`config.mk`:
```
export PLATFORM = ihp-sg13g2
export DESIGN_NAME = dac_spi_arbiter
export DESIGN_NICKNAME = d
export VERILOG_FILES = /design/src/rtl/dac_spi_pkg.sv /design/src/rtl/rr_arbiter2.sv /design/src/rtl/dac_spi_arbiter.sv
export SDC_FILE = /design/constraint.sdc
export NUM_CORES = 1
export LEC_CHECK = 0
export CAP_MARGIN = 20
export CORE_AREA = 18 18 117 120
export DETAILED_ROUTE_END_ITERATION = 16
export DIE_AREA = 0 0 135 138
export DONT_BUFFER_PORTS = 1
export SLEW_MARGIN = 20
export SYNTH_ARGS = -nofsm -noshare
export SYNTH_HDL_FRONTEND = slang
export SYNTH_SLANG_ARGS = --single-unit
```
`constraint.sdc`:
```
create_clock -name clk -period 1.54 [get_ports clk]
set_clock_uncertainty 0.2 [all_clocks]
set_input_delay 0.077 -clock clk [delete_from_list [all_inputs] [get_ports clk]]
set_output_delay 0.077 -clock clk [all_outputs]
set_load 0.02 [all_outputs]
```
`src/rtl/dac_spi_pkg.sv`:
```
// rtl/dac_spi_pkg.sv - shared state encoding, frame layout and command codes for the DAC SPI arbiter
package dac_spi_pkg;

    typedef enum logic [2:0] {
        ST_INIT  = 3'd0,
        ST_IDLE  = 3'd1,
        ST_ISSUE = 3'd2,
        ST_WAIT  = 3'd3,
        ST_GAP   = 3'd4
    } state_e;

    localparam int CMD_W    = 4;
    localparam int ADDR_W   = 4;
    localparam int DATA_W   = 12;
    localparam int FRAME_W  = 32;

    // Field offsets inside the 32-bit frame {8'h00, cmd, addr, data, 4'h0}
    localparam int CMD_LSB  = 20;
    localparam int ADDR_LSB = 16;
    localparam int DATA_LSB = 4;

    // One shared phase counter covers reset hold, WAIT timeout and GAP
    localparam int CNT_W    = 16;

    localparam logic [CMD_W-1:0] CMD_WRITE_UPDATE = 4'b0011;
    localparam logic [CMD_W-1:0] CMD_POWER_DOWN   = 4'b0100;

    function automatic logic [FRAME_W-1:0] build_frame(
        input logic [CMD_W-1:0]  cmd,
        input logic [ADDR_W-1:0] addr,
        input logic [DATA_W-1:0] data
    );
        logic [FRAME_W-1:0] f;
        f = '0;
        f[CMD_LSB  +: CMD_W]  = cmd;
        f[ADDR_LSB +: ADDR_W] = addr;
        f[DATA_LSB +: DATA_W] = data;
        return f;
    endfunction

    function automatic logic [CNT_W-1:0] sat_inc(input logic [CNT_W-1:0] v);
        return (v == {CNT_W{1'b1}}) ? v : v + CNT_W'(1);
    endfunction

endpackage

```
`src/rtl/rr_arbiter2.sv`:
```
// rtl/rr_arbiter2.sv - two-way round-robin selector, the requester not granted last wins a tie
module rr_arbiter2 (
    input  logic       clk,
    input  logic       rst_n,
    input  logic [1:0] req,
    input  logic       advance,
    output logic [1:0] gnt
);

    // Index of the most recent grant; starts at 1 so requester 0 wins the first tie
    logic last_q;

    // Combinational pick: single requester wins outright, a tie goes to the other side of last_q
    always_comb begin
        gnt = req;
        if (req == 2'b11) begin
            gnt = last_q ? 2'b01 : 2'b10;
        end
    end

    // Remember the winner only when the caller actually commits the grant
    always_ff @(posedge clk or negedge rst_n) begin
        if (!rst_n) begin
            last_q <= 1'b1;
        end else if (advance && (gnt != 2'b00)) begin
            last_q <= gnt[1];
        end
    end

endmodule

```
`src/rtl/dac_spi_arbiter.sv`:
```
// rtl/dac_spi_arbiter.sv - arbitrates two DAC writers onto one SPI master with reset hold, gap and timeout
module dac_spi_arbiter
    import dac_spi_pkg::*;
#(
    parameter int RESET_HOLD = 16,
    parameter int GAP_CYCLES = 4,
    parameter int TIMEOUT    = 1024
) (
    input  logic               clk,
    input  logic               reset,
    input  logic               req0,
    input  logic               req1,
    input  logic [CMD_W-1:0]   cmd0,
    input  logic [CMD_W-1:0]   cmd1,
    input  logic [ADDR_W-1:0]  addr0,
    input  logic [ADDR_W-1:0]  addr1,
    input  logic [DATA_W-1:0]  data0,
    input  logic [DATA_W-1:0]  data1,
    output logic               gnt0,
    output logic               gnt1,
    output logic [FRAME_W-1:0] toSPI,
    output logic               toEnable,
    output logic               toReset,
    input  logic               spi_busy,
    input  logic               spi_done,
    output logic               busy,
    output logic               err_timeout
);

    // Terminal counts: each phase ends on the cycle its counter shows the last value
    localparam logic [CNT_W-1:0] HOLD_LAST = CNT_W'(RESET_HOLD - 1);
    localparam logic [CNT_W-1:0] GAP_LAST  = CNT_W'(GAP_CYCLES - 1);
    localparam logic [CNT_W-1:0] TO_LAST   = CNT_W'(TIMEOUT - 1);

    state_e             state_q, state_d;
    logic [CNT_W-1:0]   cnt_q, cnt_d;
    logic [FRAME_W-1:0] frame_q, frame_d;
    logic               winner_q, winner_d;
    logic               err_q, err_d;
    logic [1:0]         arb_gnt;
    logic               arb_advance;

    rr_arbiter2 u_arb (
        .clk     (clk),
        .rst_n   (reset),
        .req     ({req1, req0}),
        .advance (arb_advance),
        .gnt     (arb_gnt)
    );

    // State, counter, latched frame, winner and sticky timeout flag
    always_ff @(posedge clk or negedge reset) begin
        if (!reset) begin
            state_q  <= ST_INIT;
            cnt_q    <= '0;
            frame_q  <= '0;
            winner_q <= 1'b0;
            err_q    <= 1'b0;
        end else begin
            state_q  <= state_d;
            cnt_q    <= cnt_d;
            frame_q  <= frame_d;
            winner_q <= winner_d;
            err_q    <= err_d;
        end
    end

    // Next-state: hold reset, grant from IDLE, pulse ISSUE, wait for done or time out, then gap
    always_comb begin
        state_d     = state_q;
        cnt_d       = cnt_q;
        frame_d     = frame_q;
        winner_d    = winner_q;
        err_d       = err_q;
        arb_advance = 1'b0;
        unique case (state_q)
            ST_INIT: begin
                if (cnt_q == HOLD_LAST) begin
                    state_d = ST_IDLE;
                    cnt_d   = '0;
                end else begin
                    cnt_d = sat_inc(cnt_q);
                end
            end
            ST_IDLE: begin
                if ((req0 || req1) && !spi_busy) begin
                    arb_advance = 1'b1;
                    winner_d    = arb_gnt[1];
                    frame_d     = arb_gnt[1] ? build_frame(cmd1, addr1, data1)
                                             : build_frame(cmd0, addr0, data0);
                    state_d     = ST_ISSUE;
                end
            end
            ST_ISSUE: begin
                state_d = ST_WAIT;
                cnt_d   = '0;
            end
            ST_WAIT: begin
                if (spi_done) begin
                    state_d = ST_GAP;
                    cnt_d   = '0;
                end else if (cnt_q == TO_LAST) begin
                    // Abort: the SPI side is re-reset through a full INIT
                    err_d   = 1'b1;
                    state_d = ST_INIT;
                    cnt_d   = '0;
                end else begin
                    cnt_d = sat_inc(cnt_q);
                end
            end
            ST_GAP: begin
                if (cnt_q == GAP_LAST) begin
                    state_d = ST_IDLE;
                    cnt_d   = '0;
                end else begin
                    cnt_d = sat_inc(cnt_q);
                end
            end
            default: begin
                state_d = ST_INIT;
                cnt_d   = '0;
            end
        endcase
    end

    // Outputs decode straight from registered state so reset forces them without glitches
    always_comb begin
        toEnable    = (state_q == ST_ISSUE);
        gnt0        = (state_q == ST_ISSUE) && !winner_q;
        gnt1        = (state_q == ST_ISSUE) && winner_q;
        toReset     = (state_q == ST_INIT);
        busy        = (state_q != ST_IDLE);
        toSPI       = frame_q;
        err_timeout = err_q;
    end

endmodule

```
`ihp-sg13g2_excerpts/config.mk`:
```
# Some lines of ihp-sg13g2/config.mk
# A value set with ?= is a default, which the design's own settings replace.
export DONT_USE_CELLS += \
sg13g2_lgcp_1 \
sg13g2_sighold \
sg13g2_slgcp_1 \
sg13g2_dfrbp_2
export IO_PLACER_V ?= Metal2
export IO_PLACER_H ?= Metal3
export CORE_MARGIN ?= 17.5
export PLACE_DENSITY ?= 0.65
export MIN_ROUTING_LAYER    ?= Metal2
export MAX_ROUTING_LAYER    ?= Metal5
```
`ihp-sg13g2_excerpts/tech.lef`:
```
# Some lines of ihp-sg13g2/lef/sg13g2_tech.lef
LAYER Metal2
  TYPE ROUTING ;
  DIRECTION VERTICAL ;
  PITCH 0.48 ;
  WIDTH 0.20 ;
END Metal2
LAYER Metal3
  TYPE ROUTING ;
  DIRECTION HORIZONTAL ;
  PITCH 0.42 ;
  WIDTH 0.20 ;
END Metal3
LAYER Metal4
  TYPE ROUTING ;
  DIRECTION VERTICAL ;
  PITCH 0.48 ;
  WIDTH 0.20 ;
END Metal4
LAYER Metal5
  TYPE ROUTING ;
  DIRECTION HORIZONTAL ;
  PITCH 0.42 ;
  WIDTH 0.20 ;
END Metal5
# Some lines of ihp-sg13g2/lef/sg13g2_stdcell.lef
SITE CoreSite
  CLASS CORE ;
  SIZE 0.48 BY 3.78 ;
END CoreSite
```
`ihp-sg13g2_excerpts/setRC.tcl`:
```
# Some lines of ihp-sg13g2/setRC.tcl
# kohm/um and pF/um, for estimates until the routed wires are extracted.
set_layer_rc -layer Metal2 -resistance 2.53519E-03 -capacitance 1.69121E-04
set_layer_rc -layer Metal3 -resistance 1.54329E-03 -capacitance 1.82832E-04
set_layer_rc -layer Metal4 -resistance 6.31424E-04 -capacitance 1.66454E-04
set_layer_rc -layer Metal5 -resistance 6.84051E-04 -capacitance 8.57431E-05
set_wire_rc -signal -resistance 2.07259E-03 -capacitance 1.73072E-04
set_wire_rc -clock -resistance 2.48603E-03 -capacitance 1.44812E-04
```
`ihp-sg13g2_excerpts/cells.lib`:
```
/* An excerpt, not the whole library; the values are those that the flow read. Cells: for some kinds
   of gate, the type with the most instances after synthesis of the first run. Some cells of the
   worst setup path after synthesis of the first run are included. Some of that path's arcs have
   their delay table, in full. Where several tables fit an arc's edges, the slowest sets its delay;
   tables that set no delay on this path are left out. Everything else is left out. */
/* ihp-sg13g2/lib/sg13g2_stdcell_typ_1p20V_25C.lib */
library (sg13g2_stdcell_typ_1p20V_25C) {
  delay_model : table_lookup;
  capacitive_load_unit (1,pf);
  leakage_power_unit : "1pW";
  time_unit : "1ns";
  voltage_unit : "1V";
  nom_temperature : 25;
  nom_voltage : 1.2;
  operating_conditions (sg13g2_stdcell_typ_1p20V_25C) {
    process : 1;
    temperature : 25;
    voltage : 1.2;
  }
  lu_table_template (TIMING_DELAY_7x7ds1) {
    variable_1 : input_net_transition;
    variable_2 : total_output_net_capacitance;
  }
  cell (sg13g2_a21oi_1) {
    area : 9.072;
    cell_leakage_power : 114.477;
    pin (Y) {
      direction : "output";
      function : "!((A1*A2)+B1)";
      max_capacitance : 0.3;
    }
    pin (A1) {
      direction : "input";
      capacitance : 0.00301392;
      rise_capacitance : 0.00298592;
      fall_capacitance : 0.00304192;
    }
    pin (A2) {
      direction : "input";
      capacitance : 0.00304949;
      rise_capacitance : 0.00309582;
      fall_capacitance : 0.00300316;
    }
    pin (B1) {
      direction : "input";
      capacitance : 0.00287829;
      rise_capacitance : 0.0029488;
      fall_capacitance : 0.00280779;
    }
  }
  cell (sg13g2_a22oi_1) {
    area : 10.8486;
    pin (Y) {
      direction : "output";
      function : "!((A1*A2)+(B1*B2))";
      max_capacitance : 0.3;
      timing () {
        related_pin : "A1";
        timing_sense : negative_unate;
        timing_type : combinational;
        when : "(A2 * B1)";
        cell_rise (TIMING_DELAY_7x7ds1) {
          index_1 ("0.0186, 0.0966, 0.174, 0.3294, 0.6408, 1.263, 2.5074");
          index_2 ("0.001, 0.0234, 0.039, 0.0648, 0.108, 0.18, 0.3");
          values ( \
            "0.0540753, 0.18555, 0.275741, 0.42466, 0.673304, 1.08868, 1.77972", \
            "0.082028, 0.218856, 0.30942, 0.458536, 0.708053, 1.12288, 1.8149", \
            "0.0986505, 0.246579, 0.337953, 0.48735, 0.737021, 1.15301, 1.84438", \
            "0.11957, 0.295256, 0.392474, 0.545019, 0.79541, 1.21098, 1.90293", \
            "0.143134, 0.372397, 0.485575, 0.65223, 0.911946, 1.33081, 2.02332", \
            "0.166266, 0.481339, 0.623826, 0.822824, 1.11447, 1.55669, 2.25885", \
            "0.194289, 0.6241, 0.817698, 1.07641, 1.43095, 1.94219, 2.70033" \
          );
        }
      }
    }
    pin (A1) {
      direction : "input";
      capacitance : 0.00310361;
      rise_capacitance : 0.00308057;
      fall_capacitance : 0.00312665;
    }
    pin (A2) {
      direction : "input";
      capacitance : 0.00309569;
      rise_capacitance : 0.00314706;
      fall_capacitance : 0.00304433;
    }
    pin (B1) {
      direction : "input";
      capacitance : 0.00303787;
      rise_capacitance : 0.00317505;
      fall_capacitance : 0.0029007;
    }
    pin (B2) {
      direction : "input";
      capacitance : 0.00301539;
      rise_capacitance : 0.00307879;
      fall_capacitance : 0.002952;
    }
  }
  cell (sg13g2_buf_8) {
    area : 23.5872;
    pin (X) {
      direction : "output";
      function : "A";
      max_capacitance : 2.4;
      timing () {
        related_pin : "A";
        timing_sense : positive_unate;
        timing_type : combinational;
        cell_rise (TIMING_DELAY_7x7ds1) {
          index_1 ("0.0186, 0.0966, 0.174, 0.3294, 0.6408, 1.263, 2.5074");
          index_2 ("0.001, 0.1872, 0.312, 0.5184, 0.864, 1.44, 2.4");
          values ( \
            "0.0558704, 0.128711, 0.172578, 0.244419, 0.365035, 0.565099, 0.898737", \
            "0.0936785, 0.167695, 0.211413, 0.283443, 0.403843, 0.604508, 0.938082", \
            "0.118276, 0.194256, 0.23788, 0.309986, 0.430223, 0.630608, 0.964049", \
            "0.153844, 0.234287, 0.277558, 0.348997, 0.468887, 0.668695, 1.00243", \
            "0.202884, 0.292883, 0.335451, 0.406911, 0.526009, 0.725633, 1.05896", \
            "0.269509, 0.377137, 0.419155, 0.489546, 0.608051, 0.806617, 1.13888", \
            "0.359444, 0.487487, 0.536873, 0.606497, 0.725066, 0.923544, 1.25452" \
          );
        }
      }
    }
    pin (A) {
      direction : "input";
      capacitance : 0.00856578;
      rise_capacitance : 0.00870885;
      fall_capacitance : 0.00842272;
    }
  }
  cell (sg13g2_dfrbpq_1) {
    area : 48.9888;
    cell_leakage_power : 510.516;
    pin (Q) {
      direction : "output";
      function : "IQ";
      max_capacitance : 0.3;
    }
    pin (CLK) {
      direction : "input";
      capacitance : 0.00276968;
      rise_capacitance : 0.00296935;
      fall_capacitance : 0.00253673;
    }
    pin (D) {
      direction : "input";
      capacitance : 0.00141962;
      rise_capacitance : 0.00140953;
      fall_capacitance : 0.00142972;
    }
    pin (RESET_B) {
      direction : "input";
      capacitance : 0.00508666;
      rise_capacitance : 0.00509659;
      fall_capacitance : 0.00507838;
    }
    ff (IQ,IQN) {
      clear : "RESET_B'";
      clocked_on : "CLK";
      next_state : "D";
    }
  }
  cell (sg13g2_nor2_1) {
    area : 7.2576;
    cell_leakage_power : 82.9235;
    pin (Y) {
      direction : "output";
      function : "!(A+B)";
      max_capacitance : 0.3;
    }
    pin (A) {
      direction : "input";
      capacitance : 0.00304068;
      rise_capacitance : 0.00301218;
      fall_capacitance : 0.00306918;
    }
    pin (B) {
      direction : "input";
      capacitance : 0.00291906;
      rise_capacitance : 0.00299277;
      fall_capacitance : 0.00284534;
    }
  }
}
```
# The excerpt's cells in the synthesized netlist of the first run
synth_cells_by_type:
  columns: ["cell_type", "n", "total_area_um2"]
  rows:
  - ["a21oi_1", 54, 489.9]
  - ["dfrbpq_1", 42, 2057.5]
  - ["nor2_1", 33, 239.5]
  - ["a22oi_1", 4, 43.4]
  - ["buf_8", 2, 47.2]
  - ["types not in the excerpt (19)", 157, 1420.7]
  - ["total", 292, 4298.2]

# Slew, load and delay along the worst setup path after synthesis of the first run
# No wires, ideal clock.
synth_launch:
  kind: "flip-flop to flip-flop"
  launch_clk_at_ns: 0.0000
synth_path_arcs:
  columns: ["cell_type", "pins", "edges", "input_transition_ns", "fanout", "load_cap_pF", "cell_delay_ns", "out_arrival_ns"]
  rows:
  - ["dfrbpq_1", "CLK -> Q", "rise -> rise", 0.0000, 7, 0.0210, 0.2056, 0.2056]
  - ["and4_1", "B -> X", "rise -> rise", 0.0941, 1, 0.0087, 0.1848, 0.3904]
  - ["buf_8", "A -> X", "rise -> rise", 0.0611, 8, 0.0242, 0.0856, 0.4760]
  - ["and4_1", "B -> X", "rise -> rise", 0.0275, 1, 0.0087, 0.1596, 0.6356]
  - ["buf_8", "A -> X", "rise -> rise", 0.0608, 6, 0.0177, 0.0829, 0.7186]
  - ["nand4_1", "D -> Y", "rise -> fall", 0.0244, 5, 0.0154, 0.1995, 0.9181]
  - ["a22oi_1", "A1 -> Y", "fall -> rise", 0.2050, 1, 0.0028, 0.1155, 1.0336]
  - ["a21o_1", "A2 -> X", "rise -> rise", 0.0692, 1, 0.0014, 0.1075, 1.1411]
synth_path_end:
  arrival_ns: 1.1411
  t_required_ns: 1.2226
  setup_slack_ns: 0.0815

==> impl_metrics.prom, run 1 <==
# TYPE chip_impl_metric gauge
chip_impl_info{name="status",value="finished, violations left"} 1
chip_impl_info{name="failing_checks",value="fanout limit"} 1
chip_impl_metric{name="vias",unit=""} 2253
chip_impl_info{name="yosys-top-cells-area",value="sg13g2_dfrbpq_1 (48%), sg13g2_a21oi_1 (11%), sg13g2_o21ai_1 (5.9%), sg13g2_nor2_1 (5.6%), sg13g2_and2_1 (4.9%)"} 1
chip_impl_metric{name="clkSlewWorstSetupHoldPaths",unit="ns"} 0.05
chip_impl_metric{name="grt_pass1_wl",unit="um"} 14820
chip_impl_metric{name="fin_area",unit="mm2"} 0.005300
chip_impl_info{name="rsz_0062_raised_after_global_routing",value="true"} 1
chip_impl_metric{name="synth.top_cell.area_share",unit="%"} 47.87
chip_impl_metric{name="final-setup-viol-count",unit=""} 0
chip_impl_metric{name="multi_input_comb_area",unit="mm2"} 0.001903
chip_impl_metric{name="globalRouteTotalUtil",unit="%"} 7.134
chip_impl_metric{name="total_of_flip_flops_plus_latches_after_synthesis",unit=""} 42
chip_impl_metric{name="critical_path_required",unit="ns"} 1.44
chip_impl_metric{name="globalRouteOverflowTotal",unit=""} 0
chip_impl_metric{name="p_per_area",unit="mW/mm2"} 700.2
chip_impl_metric{name="worst_skew_pair.late_latency",unit="ns"} 0.22
chip_impl_metric{name="timing.reg2reg.worst_path_depth",unit=""} 6
chip_impl_info{name="clock_tree.root_cell",value="sg13g2_buf_4"} 1
chip_impl_metric{name="dpl.hpwl",unit="um"} 6602
chip_impl_metric{name="power.switching",unit="uW"} 1126
chip_impl_metric{name="netlist_instances",unit=""} 292
chip_impl_metric{name="globalplace.congestion",unit=""} 0.5463
chip_impl_metric{name="fin_setup_tns",unit="ns"} 0
chip_impl_metric{name="post_drt_antenna_nets",unit=""} 0
chip_impl_metric{name="gr-usage-metal2",unit="%"} 18.15
chip_impl_info{name="cts_tree",value="done"} 1
chip_impl_metric{name="drt_pre_antenna_iters",unit=""} 4
chip_impl_metric{name="postSynthAreaPerCell",unit="um2"} 14.72
chip_impl_metric{name="power_frac_comb",unit="%"} 25.8
chip_impl_metric{name="timing.critical_path.slowest_cell_delay",unit="ns"} 0.23
chip_impl_metric{name="wire_per_inst",unit="um"} 26.13
chip_impl_metric{name="vias_cell",unit=""} 6.156
chip_impl_metric{name="timing.reg2reg.setup_slack",unit="ns"} 0.08
chip_impl_metric{name="power_switching_share",unit="%"} 30.35
chip_impl_metric{name="drv_cap",unit=""} 0
chip_impl_metric{name="peakVddDrop",unit="mV"} 5.518
chip_impl_metric{name="report.final.slew_viol_count",unit=""} 0
chip_impl_metric{name="total_leakage_power",unit="uW"} 0.3109
chip_impl_metric{name="cts_sinks",unit=""} 42
chip_impl_metric{name="tapCellCount",unit=""} 0
chip_impl_metric{name="rows",unit=""} 26
chip_impl_metric{name="metal3_track_usage_gr",unit="%"} 11.02
chip_impl_metric{name="antenna_cells",unit=""} 0
chip_impl_metric{name="grt_antenna_before_repair",unit=""} 0
chip_impl_metric{name="synthDistinctLibCells",unit=""} 24
chip_impl_metric{name="detailed_place.area",unit="mm2"} 0.004342
chip_impl_metric{name="tightestPinTransition",unit="ns"} 0.3412
chip_impl_metric{name="nNetsFinal",unit=""} 408
chip_impl_info{name="grt-busiest-layer",value="Metal2"} 1
chip_impl_metric{name="place_ws",unit="ns"} 0.05609
chip_impl_metric{name="seqCellArea",unit="mm2"} 0.002058
chip_impl_info{name="post-synth-top-area-cell",value="sg13g2_dfrbpq_1"} 1
chip_impl_metric{name="chipWidth",unit="um"} 135
chip_impl_metric{name="first_global_vias",unit=""} 2234
chip_impl_metric{name="slew-limit-headroom",unit="%"} 86.39
chip_impl_metric{name="fanout_violations",unit=""} 1
chip_impl_info{name="crit_path_start",value="cnt_q[3]"} 1
chip_impl_metric{name="fraction_of_layout_cells_with_a_size_suffix_above_1",unit="%"} 4.372
chip_impl_metric{name="synthToLayoutAreaGrowth",unit="%"} 23.30
chip_impl_info{name="timing.hold.worst.class",value="in -> reg"} 1
chip_impl_metric{name="die_height",unit="um"} 138
chip_impl_info{name="cp_cell_sequence",value="and4_2 -> and4_1 -> and4_1 -> buf_1 -> o21ai_1 -> o21ai_1"} 1
chip_impl_metric{name="cts_max_path_buffers",unit=""} 2
chip_impl_metric{name="cts_made_buffers",unit=""} 9
chip_impl_metric{name="power.clock.fraction",unit="%"} 12.9
chip_impl_metric{name="die_area",unit="mm2"} 0.01863
chip_impl_metric{name="final.hold.worst_slack",unit="ns"} 0.04153
chip_impl_metric{name="drt_iter0_markers",unit=""} 198
chip_impl_info{name="worst_setup_path_endpoint",value="cnt_q[4]"} 1
chip_impl_metric{name="post-route-period-util",unit="%"} 94.56
chip_impl_info{name="worst_path_max_delay_cell",value="sg13g2_dfrbpq_1"} 1
chip_impl_info{name="worstSetupStartpointType",value="register"} 1
chip_impl_metric{name="filler_cell_count",unit=""} 518
chip_impl_info{name="end_of_the_worst_register_to_register_path",value="cnt_q[4]"} 1
chip_impl_metric{name="portBuffers",unit=""} 0
chip_impl_metric{name="cts_max_level",unit=""} 3
chip_impl_info{name="worst-setup-path-type",value="reg -> reg"} 1
chip_impl_metric{name="floorplan.core_area",unit="mm2"} 0.009671
chip_impl_metric{name="clock_period_minus_final_worst_setup_slack",unit="ns"} 1.456
chip_impl_info{name="regToRegStartpoint",value="cnt_q[3]"} 1
chip_impl_metric{name="seq_pwr_share",unit="%"} 61.3
chip_impl_info{name="crit_path_end_kind",value="register"} 1
chip_impl_metric{name="finalPower",unit="uW"} 3711
chip_impl_metric{name="ys_warn_count",unit=""} 1
chip_impl_metric{name="final_hold_viol_count",unit=""} 0
chip_impl_metric{name="routed_wirelength",unit="um"} 9564
chip_impl_metric{name="metal4_usage",unit="%"} 0.07337
chip_impl_metric{name="critPathArrivalTime",unit="ns"} 1.35
chip_impl_metric{name="maximum_number_of_pins_on_one_net_before_global_route_repair",unit=""} 43
chip_impl_metric{name="initial_utilization",unit="%"} 44.45
chip_impl_metric{name="design.portCount",unit=""} 84
chip_impl_metric{name="hold-path-cell-count",unit=""} 4
chip_impl_metric{name="highest_clock_rate",unit="MHz"} 686.7
chip_impl_metric{name="crit_fanout",unit=""} 5
chip_impl_metric{name="timing.final.ws_setup",unit="ns"} 0.08376
chip_impl_metric{name="share_of_the_yosys_chip_area_belonging_to_registers",unit="%"} 47.87
chip_impl_metric{name="drc",unit=""} 0
chip_impl_metric{name="synth_area",unit="mm2"} 0.004298
chip_impl_metric{name="power.internal",unit="uW"} 2584
how the worst min path moves through the flow:
stage           from    endpoint
5_1_grt         req1  state_q[0]
3_5_place_dp   reset   toSPI[16]
2_1_floorplan  reset    cnt_q[0]
6_report        req1  state_q[0]
3_3_place_gp   reset   toSPI[18]
4_1_cts        reset   toSPI[18]
cells by family (layout without fill, tap and decap cells):
logic type	count (synthesis)	after routing	share of synthesized area (%)
buffers and inverters	43	106	7.767
other	1	12	0.1689
muxes	1	1	0.4221
AOI/OAI and AO/OA	94	94	20.68
and+or+nand+nor	111	111	23.09
DFF	42	42	47.87
layout make-up:
type	instances	area share, %
clock inverter	6	0.6162
multi-input combinational	206	35.91
clock buffer	9	2.465
tie	12	1.643
timing repair buffer	79	19.31
inverter	12	1.232
sequential	42	38.82
cells in the mapped netlist:
master	number
sg13g2_mux2_1	1
sg13g2_a21o_1	8
sg13g2_nor4_1	2
sg13g2_nand2_1	10
sg13g2_and2_1	23
sg13g2_dfrbpq_1	42
sg13g2_o21ai_1	28
sg13g2_buf_2	6
sg13g2_a21oi_1	54
sg13g2_or2_1	2
sg13g2_buf_1	23
sg13g2_and4_1	7
sg13g2_nor3_1	5
sg13g2_nand2b_1	5
sg13g2_nand4_1	5
sg13g2_inv_1	12
sg13g2_nor2_1	33
sg13g2_tielo	1
sg13g2_buf_8	2
sg13g2_or4_1	1
sg13g2_nand3_1	6
sg13g2_nor2b_1	10
sg13g2_a22oi_1	4
sg13g2_and3_1	2
metrics by stage:
stage               utilization, %  cells
finish                       54.80    366
global route                 54.80    366
CTS                          53.85    361
detailed placement           44.90    303
global placement             44.90    303
floorplan                        -    303
cells in the final DEF, fill, tap and decap left out, drive strengths merged:
master | synthesis | layout
a21oi | 54 | 54
dlygate4sd3 | 0 | 44
buf | 31 | 44
dfrbpq | 42 | 42
nor2 | 33 | 33
o21ai | 28 | 28
and2 | 23 | 23
inv | 12 | 18
tielo | 1 | 12
nor2b | 10 | 10
nand2 | 10 | 10
a21o | 8 | 8
and4 | 7 | 7
nand3 | 6 | 6
nor3 | 5 | 5
nand4 | 5 | 5
nand2b | 5 | 5
a22oi | 4 | 4
or2 | 2 | 2
nor4 | 2 | 2
and3 | 2 | 2
or4 | 1 | 1
mux2 | 1 | 1
what timing repair did:
| action | CTS | global route |
|---|---|---|
| resized for setup | 0 | 5 |
| setup buffers | 0 | 3 |
| endpoints found under the hold margin | 67 | 42 |
| hold buffers | 43 | 2 |
| setup endpoints to repair | 0 | 25 |
per-layer routing:
metal   routed length, um  up-vias
Metal5                  0        -
Metal4                396        0
Metal3               4116       79
Metal2               5051     1015
Metal1                  -     1159
power groups by stage:
| stage | Clock (uW) | Sequential, uW | Combinational (uW) |
|---|---|---|---|
| 2_1_floorplan | 0 | 2220 | 641 |
| 3_3_place_gp | 0 | 2300 | 807 |
| 3_5_place_dp | 0 | 2300 | 838 |
| 4_1_cts | 490 | 2290 | 918 |
| 5_1_grt | 537 | 2320 | 1070 |
| 6_report | 477 | 2280 | 957 |
worst max-delay path: cells and delay by family (launching register included):
| kind | cells | cell delay, ns |
|---|---|---|
| AND/OR/NAND/NOR | 3 | 0.61 |
| flip-flops | 1 | 0.23 |
| AO/OA/AOI/OAI | 2 | 0.17 |
| buffers and inverters | 1 | 0.12 |
state kept, by name, summed over array words and instances, names as in the netlist:
name          flops
toSPI            20
state_q           3
cnt_q            16
winner_q          1
u_arb.last_q      1
err_timeout       1
Power figures use the tool's default switching activity.
==> inputs of run 2 (changes only) <==
SETUP_SLACK_MARGIN = 0.3   (was not set)
clock period = 1.31 ns   (was 1.54 ns; I/O delays follow)
==> run 2 against run 1 <==
Net effect: the run ends with hold timing, setup timing unresolved; fmax increased by 7.1%; cell area increased by 20%; final cell count increased by 13%; total power increased by 41%; critical path type unchanged; largest cell class is now multi-input combinational cells.
==> impl_metrics.prom, run 2 (synthesized netlist as in run 1, its figures left out) <==
# TYPE chip_impl_metric gauge
chip_impl_info{name="status",value="finished, violations left"} 1
chip_impl_info{name="failing_checks",value="hold timing, setup timing"} 1
chip_impl_metric{name="tightestPinTransition",unit="ns"} 0.2113
chip_impl_metric{name="fraction_of_layout_cells_with_a_size_suffix_above_1",unit="%"} 26.75
chip_impl_metric{name="fanout_violations",unit=""} 0
chip_impl_metric{name="globalplace.congestion",unit=""} 0.5439
chip_impl_info{name="rsz_0062_raised_after_global_routing",value="true"} 1
chip_impl_metric{name="final_hold_viol_count",unit=""} 42
chip_impl_metric{name="floorplan.core_area",unit="mm2"} 0.009671
chip_impl_metric{name="final-setup-viol-count",unit=""} 13
chip_impl_metric{name="timing.critical_path.slowest_cell_delay",unit="ns"} 0.21
chip_impl_metric{name="cts_hold_repair_buffers",unit=""} 42
chip_impl_metric{name="post-route-period-util",unit="%"} 103.8
chip_impl_metric{name="globalRouteTotalUtil",unit="%"} 8.370
chip_impl_metric{name="detailed_place.area",unit="mm2"} 0.004721
chip_impl_metric{name="worst_skew_pair.late_latency",unit="ns"} 0.23
chip_impl_info{name="worst-setup-path-type",value="reg -> reg"} 1
chip_impl_info{name="regToRegStartpoint",value="cnt_q[7]"} 1
chip_impl_metric{name="final.hold.worst_slack",unit="ns"} -0.2688
chip_impl_info{name="cts_tree",value="done"} 1
chip_impl_metric{name="peakVddDrop",unit="mV"} 12.97
chip_impl_metric{name="synthToLayoutAreaGrowth",unit="%"} 48.37
chip_impl_metric{name="report.final.slew_viol_count",unit=""} 0
chip_impl_metric{name="post_drt_antenna_nets",unit=""} 0
chip_impl_metric{name="tapCellCount",unit=""} 0
chip_impl_metric{name="routed_wirelength",unit="um"} 11850
chip_impl_metric{name="cts_sinks",unit=""} 42
chip_impl_info{name="worst_path_max_delay_cell",value="sg13g2_nand4_1"} 1
chip_impl_metric{name="highest_clock_rate",unit="MHz"} 735.2
chip_impl_metric{name="drc",unit=""} 0
chip_impl_metric{name="vias",unit=""} 2530
chip_impl_info{name="end_of_the_worst_register_to_register_path",value="cnt_q[4]"} 1
chip_impl_info{name="worstSetupStartpointType",value="register"} 1
chip_impl_metric{name="initial_utilization",unit="%"} 44.45
chip_impl_info{name="cp_cell_sequence",value="buf_1 -> buf_2 -> nor4_2 -> nand4_1 -> or4_1 -> o21ai_1 -> o21ai_1"} 1
chip_impl_metric{name="largest_register_ffs",unit=""} 20
chip_impl_metric{name="p_per_area",unit="mW/mm2"} 819.7
chip_impl_metric{name="vias_cell",unit=""} 6.096
chip_impl_metric{name="drt_pre_antenna_iters",unit=""} 4
chip_impl_metric{name="grt_pass1_wl",unit="um"} 17330
chip_impl_metric{name="crit_fanout",unit=""} 2
chip_impl_metric{name="critical_path_required",unit="ns"} 1.23
chip_impl_metric{name="total_leakage_power",unit="uW"} 0.2693
chip_impl_metric{name="grt_antenna_before_repair",unit=""} 0
chip_impl_metric{name="design.portCount",unit=""} 84
chip_impl_metric{name="antenna_cells",unit=""} 0
chip_impl_metric{name="timing.final.ws_setup",unit="ns"} -0.05013
chip_impl_metric{name="die_area",unit="mm2"} 0.01863
chip_impl_metric{name="portBuffers",unit=""} 0
chip_impl_metric{name="fin_area",unit="mm2"} 0.006378
chip_impl_info{name="layout_common_cells",value="sg13g2_buf_1 (50), sg13g2_dlygate4sd3_1 (42), sg13g2_dfrbpq_1 (36)"} 1
chip_impl_info{name="clock_tree.root_cell",value="sg13g2_buf_4"} 1
chip_impl_metric{name="numPlacedInstances",unit=""} 329
chip_impl_info{name="timing.hold.worst.class",value="in -> async"} 1
chip_impl_metric{name="chipWidth",unit="um"} 135
chip_impl_metric{name="clkSlewWorstSetupHoldPaths",unit="ns"} 0.05
chip_impl_metric{name="final_cell_count_no_fill",unit=""} 415
chip_impl_metric{name="finalPower",unit="uW"} 5228
chip_impl_metric{name="fin_setup_tns",unit="ns"} -0.2541
chip_impl_info{name="crit_path_end_kind",value="register"} 1
chip_impl_metric{name="globalRouteOverflowTotal",unit=""} 0
chip_impl_info{name="layout_commonest_cell",value="sg13g2_buf_1"} 1
chip_impl_metric{name="timing.reg2reg.setup_slack",unit="ns"} -0.05
chip_impl_metric{name="dpl.hpwl",unit="um"} 6913
chip_impl_metric{name="critPathArrivalTime",unit="ns"} 1.28
chip_impl_metric{name="drv_cap",unit=""} 0
chip_impl_metric{name="rows",unit=""} 26
chip_impl_metric{name="clock_period_minus_final_worst_setup_slack",unit="ns"} 1.360
chip_impl_metric{name="cts_max_path_buffers",unit=""} 2
chip_impl_metric{name="slew-limit-headroom",unit="%"} 91.57
chip_impl_metric{name="first_global_vias",unit=""} 2463
chip_impl_metric{name="nNetsFinal",unit=""} 456
chip_impl_metric{name="wire_per_inst",unit="um"} 28.55
chip_impl_info{name="critical-path-top-cell-by-count",value="sg13g2_o21ai_1"} 1
chip_impl_metric{name="cts_made_buffers",unit=""} 9
chip_impl_metric{name="maximum_number_of_pins_on_one_net_before_global_route_repair",unit=""} 43
chip_impl_metric{name="timing.reg2reg.worst_path_depth",unit=""} 7
chip_impl_metric{name="die_height",unit="um"} 138
chip_impl_metric{name="cts_max_level",unit=""} 3
chip_impl_metric{name="drt_iter0_markers",unit=""} 303
run 2: repair_timing:
item	4_1_cts	5_1_grt
endpoints found under the setup margin	47	47
pin swaps	17	8
hold endpoints to repair	68	43
setup buffers	20	8
resized for setup	49	30
run 2: final cells by class:
type | instances | area (um2)
fill | 449 | 3293
multi-input combinational | 206 | 2175
sequential | 42 | 2068
timing repair buffer | 127 | 1809
clock buffer | 10 | 137.9
tie | 12 | 87.09
inverter | 12 | 67.13
clock inverter | 6 | 32.66
run 2: per-stage QoR:
step / setup slack, ns / utilization, %
floorplan: -0.1136 / -
global placement: -0.02059 / 48.82
detailed placement: -0.02274 / 48.82
CTS: -0.01270 / 62.50
global route: -0.1104 / 65.95
finish: -0.05013 / 65.95
run 2: worst max-delay path by stage:
stage               from          to  cells past startpoint
2_1_floorplan   cnt_q[3]    cnt_q[2]                      7
3_3_place_gp   cnt_q[11]  state_q[0]                      6
3_5_place_dp    cnt_q[2]    cnt_q[8]                      6
4_1_cts         cnt_q[8]    cnt_q[4]                      6
5_1_grt         cnt_q[7]    cnt_q[4]                      7
6_report        cnt_q[7]    cnt_q[4]                      7
run 2: metal layers:
metal | global-route usage [%] | up-vias | wire length, um
Metal5 | 0 | - | 0
Metal2 | 22.67 | 1190 | 6864
Metal3 | 11.84 | 77 | 4610
Metal4 | 0.09782 | 0 | 374
Metal1 | - | 1263 | -
run 2: power breakdown:
part,total [uW],internal (uW),switching [uW]
logic,1940,1030,908
clock network,594,275,318
registers,2700,2300,397
total,5230,3600,1620
run 2: critical path: cells and delay by family (launching register included):
family	cells	cell delay [ns]
AOI/OAI and AO/OA	2	0.11
buffers and inverters	2	0.14
DFF	1	0.19
and+or+nand+nor	3	0.61
==> inputs of run 3 (changes only) <==
RECOVER_POWER = 100   (was not set)
==> run 3 against run 2 <==
Net effect: the run still ends with hold timing, setup timing unresolved; fmax grew 0.12%; non-clock buffer count is the same; combinational power is essentially flat; critical endpoint unchanged; largest power group unchanged.
==> impl_metrics.prom, run 3 (synthesized netlist as in run 1, its figures left out) <==
# TYPE chip_impl_metric gauge
chip_impl_info{name="timing.hold.worst.class",value="in -> async"} 1
chip_impl_metric{name="final-setup-viol-count",unit=""} 20
chip_impl_metric{name="vias_cell",unit=""} 6.080
chip_impl_metric{name="wire_per_inst",unit="um"} 28.63
chip_impl_info{name="critical-path-top-cell-by-count",value="sg13g2_o21ai_1"} 1
chip_impl_metric{name="clock_period_minus_final_worst_setup_slack",unit="ns"} 1.359
chip_impl_metric{name="clkSlewWorstSetupHoldPaths",unit="ns"} 0.05
chip_impl_metric{name="vias",unit=""} 2523
chip_impl_metric{name="crit_fanout",unit=""} 2
chip_impl_metric{name="maximum_number_of_pins_on_one_net_before_global_route_repair",unit=""} 43
chip_impl_metric{name="peakVddDrop",unit="mV"} 12.55
chip_impl_info{name="cts_tree",value="done"} 1
chip_impl_metric{name="place_ws",unit="ns"} -0.02274
chip_impl_metric{name="timing.reg2reg.worst_path_depth",unit=""} 7
chip_impl_metric{name="timing.critical_path.slowest_cell_delay",unit="ns"} 0.21
chip_impl_metric{name="cts_max_level",unit=""} 3
chip_impl_metric{name="chipWidth",unit="um"} 135
chip_impl_metric{name="cts_made_buffers",unit=""} 9
chip_impl_info{name="crit_path_start",value="cnt_q[7]"} 1
chip_impl_metric{name="tightestPinTransition",unit="ns"} 0.3219
chip_impl_metric{name="synthToLayoutAreaGrowth",unit="%"} 47.74
chip_impl_info{name="worst_setup_path_endpoint",value="cnt_q[4]"} 1
chip_impl_metric{name="critical_path_required",unit="ns"} 1.23
chip_impl_metric{name="die_area",unit="mm2"} 0.01863
chip_impl_info{name="regToRegStartpoint",value="cnt_q[7]"} 1
chip_impl_metric{name="die_height",unit="um"} 138
chip_impl_metric{name="filler_cell_count",unit=""} 455
chip_impl_metric{name="fraction_of_layout_cells_with_a_size_suffix_above_1",unit="%"} 25.78
chip_impl_metric{name="drv_cap",unit=""} 0
chip_impl_metric{name="drc",unit=""} 0
chip_impl_metric{name="final_hold_viol_count",unit=""} 42
chip_impl_info{name="clock_tree.root_cell",value="sg13g2_buf_4"} 1
chip_impl_metric{name="sum_of_routed_wire_segments_on_metal2",unit="um"} 6913
chip_impl_metric{name="grt_antenna_before_repair",unit=""} 0
chip_impl_metric{name="slew-limit-headroom",unit="%"} 87.16
chip_impl_info{name="rsz_0062_raised_after_global_routing",value="true"} 1
chip_impl_metric{name="post_drt_antenna_nets",unit=""} 0
chip_impl_metric{name="cts_hold_repair_buffers",unit=""} 42
chip_impl_metric{name="critPathArrivalTime",unit="ns"} 1.27
chip_impl_info{name="cp_cell_sequence",value="buf_1 -> buf_2 -> nor4_2 -> nand4_1 -> or4_1 -> o21ai_1 -> o21ai_1"} 1
chip_impl_metric{name="finalPower",unit="uW"} 5202
chip_impl_metric{name="dpl.hpwl",unit="um"} 6913
chip_impl_metric{name="nNetsFinal",unit=""} 456
chip_impl_metric{name="portBuffers",unit=""} 0
chip_impl_metric{name="first_global_vias",unit=""} 2463
chip_impl_info{name="status",value="finished, violations left"} 1
chip_impl_metric{name="design.portCount",unit=""} 84
chip_impl_info{name="end_of_the_worst_register_to_register_path",value="cnt_q[4]"} 1
chip_impl_metric{name="drt_iter0_markers",unit=""} 243
chip_impl_metric{name="post-route-period-util",unit="%"} 103.7
chip_impl_metric{name="cts_sinks",unit=""} 42
chip_impl_metric{name="antenna_cells",unit=""} 0
chip_impl_metric{name="routed_wirelength",unit="um"} 11880
chip_impl_info{name="crit_path_end_kind",value="register"} 1
chip_impl_info{name="worst_path_max_delay_cell",value="sg13g2_nand4_1"} 1
chip_impl_metric{name="globalRouteTotalUtil",unit="%"} 8.370
chip_impl_info{name="worst-setup-path-type",value="reg -> reg"} 1
chip_impl_metric{name="final.hold.worst_slack",unit="ns"} -0.2691
chip_impl_metric{name="globalplace.congestion",unit=""} 0.5439
chip_impl_metric{name="largest_register_ffs",unit=""} 20
chip_impl_metric{name="grt_pass1_wl",unit="um"} 17330
chip_impl_metric{name="tapCellCount",unit=""} 0
chip_impl_metric{name="floorplan.core_area",unit="mm2"} 0.009671
chip_impl_metric{name="rows",unit=""} 26
chip_impl_metric{name="metal4_wirelength",unit="um"} 356
chip_impl_metric{name="worst_skew_pair.late_latency",unit="ns"} 0.23
chip_impl_info{name="worstSetupStartpointType",value="register"} 1
chip_impl_metric{name="p_per_area",unit="mW/mm2"} 819.2
chip_impl_metric{name="drt_pre_antenna_iters",unit=""} 4
chip_impl_info{name="layout_commonest_cell",value="sg13g2_buf_1"} 1
chip_impl_metric{name="total_leakage_power",unit="uW"} 0.2697
chip_impl_metric{name="cts_max_path_buffers",unit=""} 2
chip_impl_metric{name="timing.final.ws_setup",unit="ns"} -0.04856
chip_impl_info{name="layout_common_cells",value="sg13g2_buf_1 (51), sg13g2_dlygate4sd3_1 (42), sg13g2_dfrbpq_1 (37)"} 1
chip_impl_metric{name="globalRouteOverflowTotal",unit=""} 0
chip_impl_metric{name="highest_clock_rate",unit="MHz"} 736.1
chip_impl_info{name="failing_checks",value="hold timing, setup timing"} 1
chip_impl_metric{name="metal3RoutedLength",unit="um"} 4612
chip_impl_metric{name="initial_utilization",unit="%"} 44.45
chip_impl_metric{name="report.final.slew_viol_count",unit=""} 0
chip_impl_metric{name="fanout_violations",unit=""} 0
chip_impl_metric{name="timing.reg2reg.setup_slack",unit="ns"} -0.05
[run 3: changes by cell type in the layout (fill, tap and decap cells not counted)]
cell             change
sg13g2_and2_1        +1
sg13g2_and2_2        -1
sg13g2_buf_1         +1
sg13g2_buf_8         -1
sg13g2_dfrbpq_1      +1
sg13g2_dfrbpq_2      -1
sg13g2_nor3_1        +1
sg13g2_nor3_2        -1
[run 3: power by group]
| part | switching (uW) | total, uW | internal (uW) |
|---|---|---|---|
| Clock | 318 | 593 | 275 |
| Combinational | 901 | 1910 | 1010 |
| Sequential | 397 | 2700 | 2300 |
[run 3: worst min path at each step]
stage                 to  slack [ns]  cells after the start
3_3_place_gp    toSPI[7]       -0.02                      0
3_5_place_dp    toSPI[7]       -0.02                      0
4_1_cts         toSPI[7]       -0.27                      0
5_1_grt         toSPI[7]       -0.29                      0
6_report        toSPI[7]       -0.27                      0
2_1_floorplan  cnt_q[10]       -0.04                      0
[run 3: final cells by class]
cell class / count / area, um2 / area share, %
flip-flops and latches: 42 / 2067 / 32.54
repair buffers: 127 / 1793 / 28.23
multi-input cells: 206 / 2166 / 34.11
inverters: 12 / 67.13 / 1.057
tie cells: 12 / 87.09 / 1.371
clock inverters: 6 / 32.66 / 0.5143
clock buffers: 10 / 137.9 / 2.171
[run 3: through the flow]
step / std cells / cell area [um2] / TNS [ns] / hold WS, ns / util [%]
after floorplan: 303 / 4652 / -0.4925 / -0.03749 / -
after global placement: 329 / 4721 / -0.03481 / -0.01913 / 48.82
after detailed placement: 329 / 4721 / -0.05368 / -0.01709 / 48.82
after CTS: 407 / 6044 / -0.03687 / -0.2704 / 62.50
after global routing: 415 / 6350 / -2.520 / -0.2945 / 65.67
final: 415 / 6350 / -0.3875 / -0.2691 / 65.67
[run 3: critical path: cells and delay by family, from the launching register on]
kind,cells,cell delay [ns]
AOI/OAI and AO/OA,2,0.11
buffers and inverters,2,0.14
and+or+nand+nor,3,0.61
DFF,1,0.19
[run 3: timing repair]
| item | 4_1_cts | 5_1_grt |
|---|---|---|
| setup buffers | 20 | 8 |
| pin swaps | 17 | 8 |
| hold endpoints to repair | 68 | 43 |
| resized for setup | 49 | 30 |
| setup endpoints to repair | 47 | 47 |
[run 3: routing by layer]
metal	share of wire (%)	vias to the layer above	GRT usage, %
Metal5	0	-	0
Metal1	-	1262	-
Metal4	3.0	0	0.09782
Metal2	58	1190	22.67
Metal3	39	71	11.84
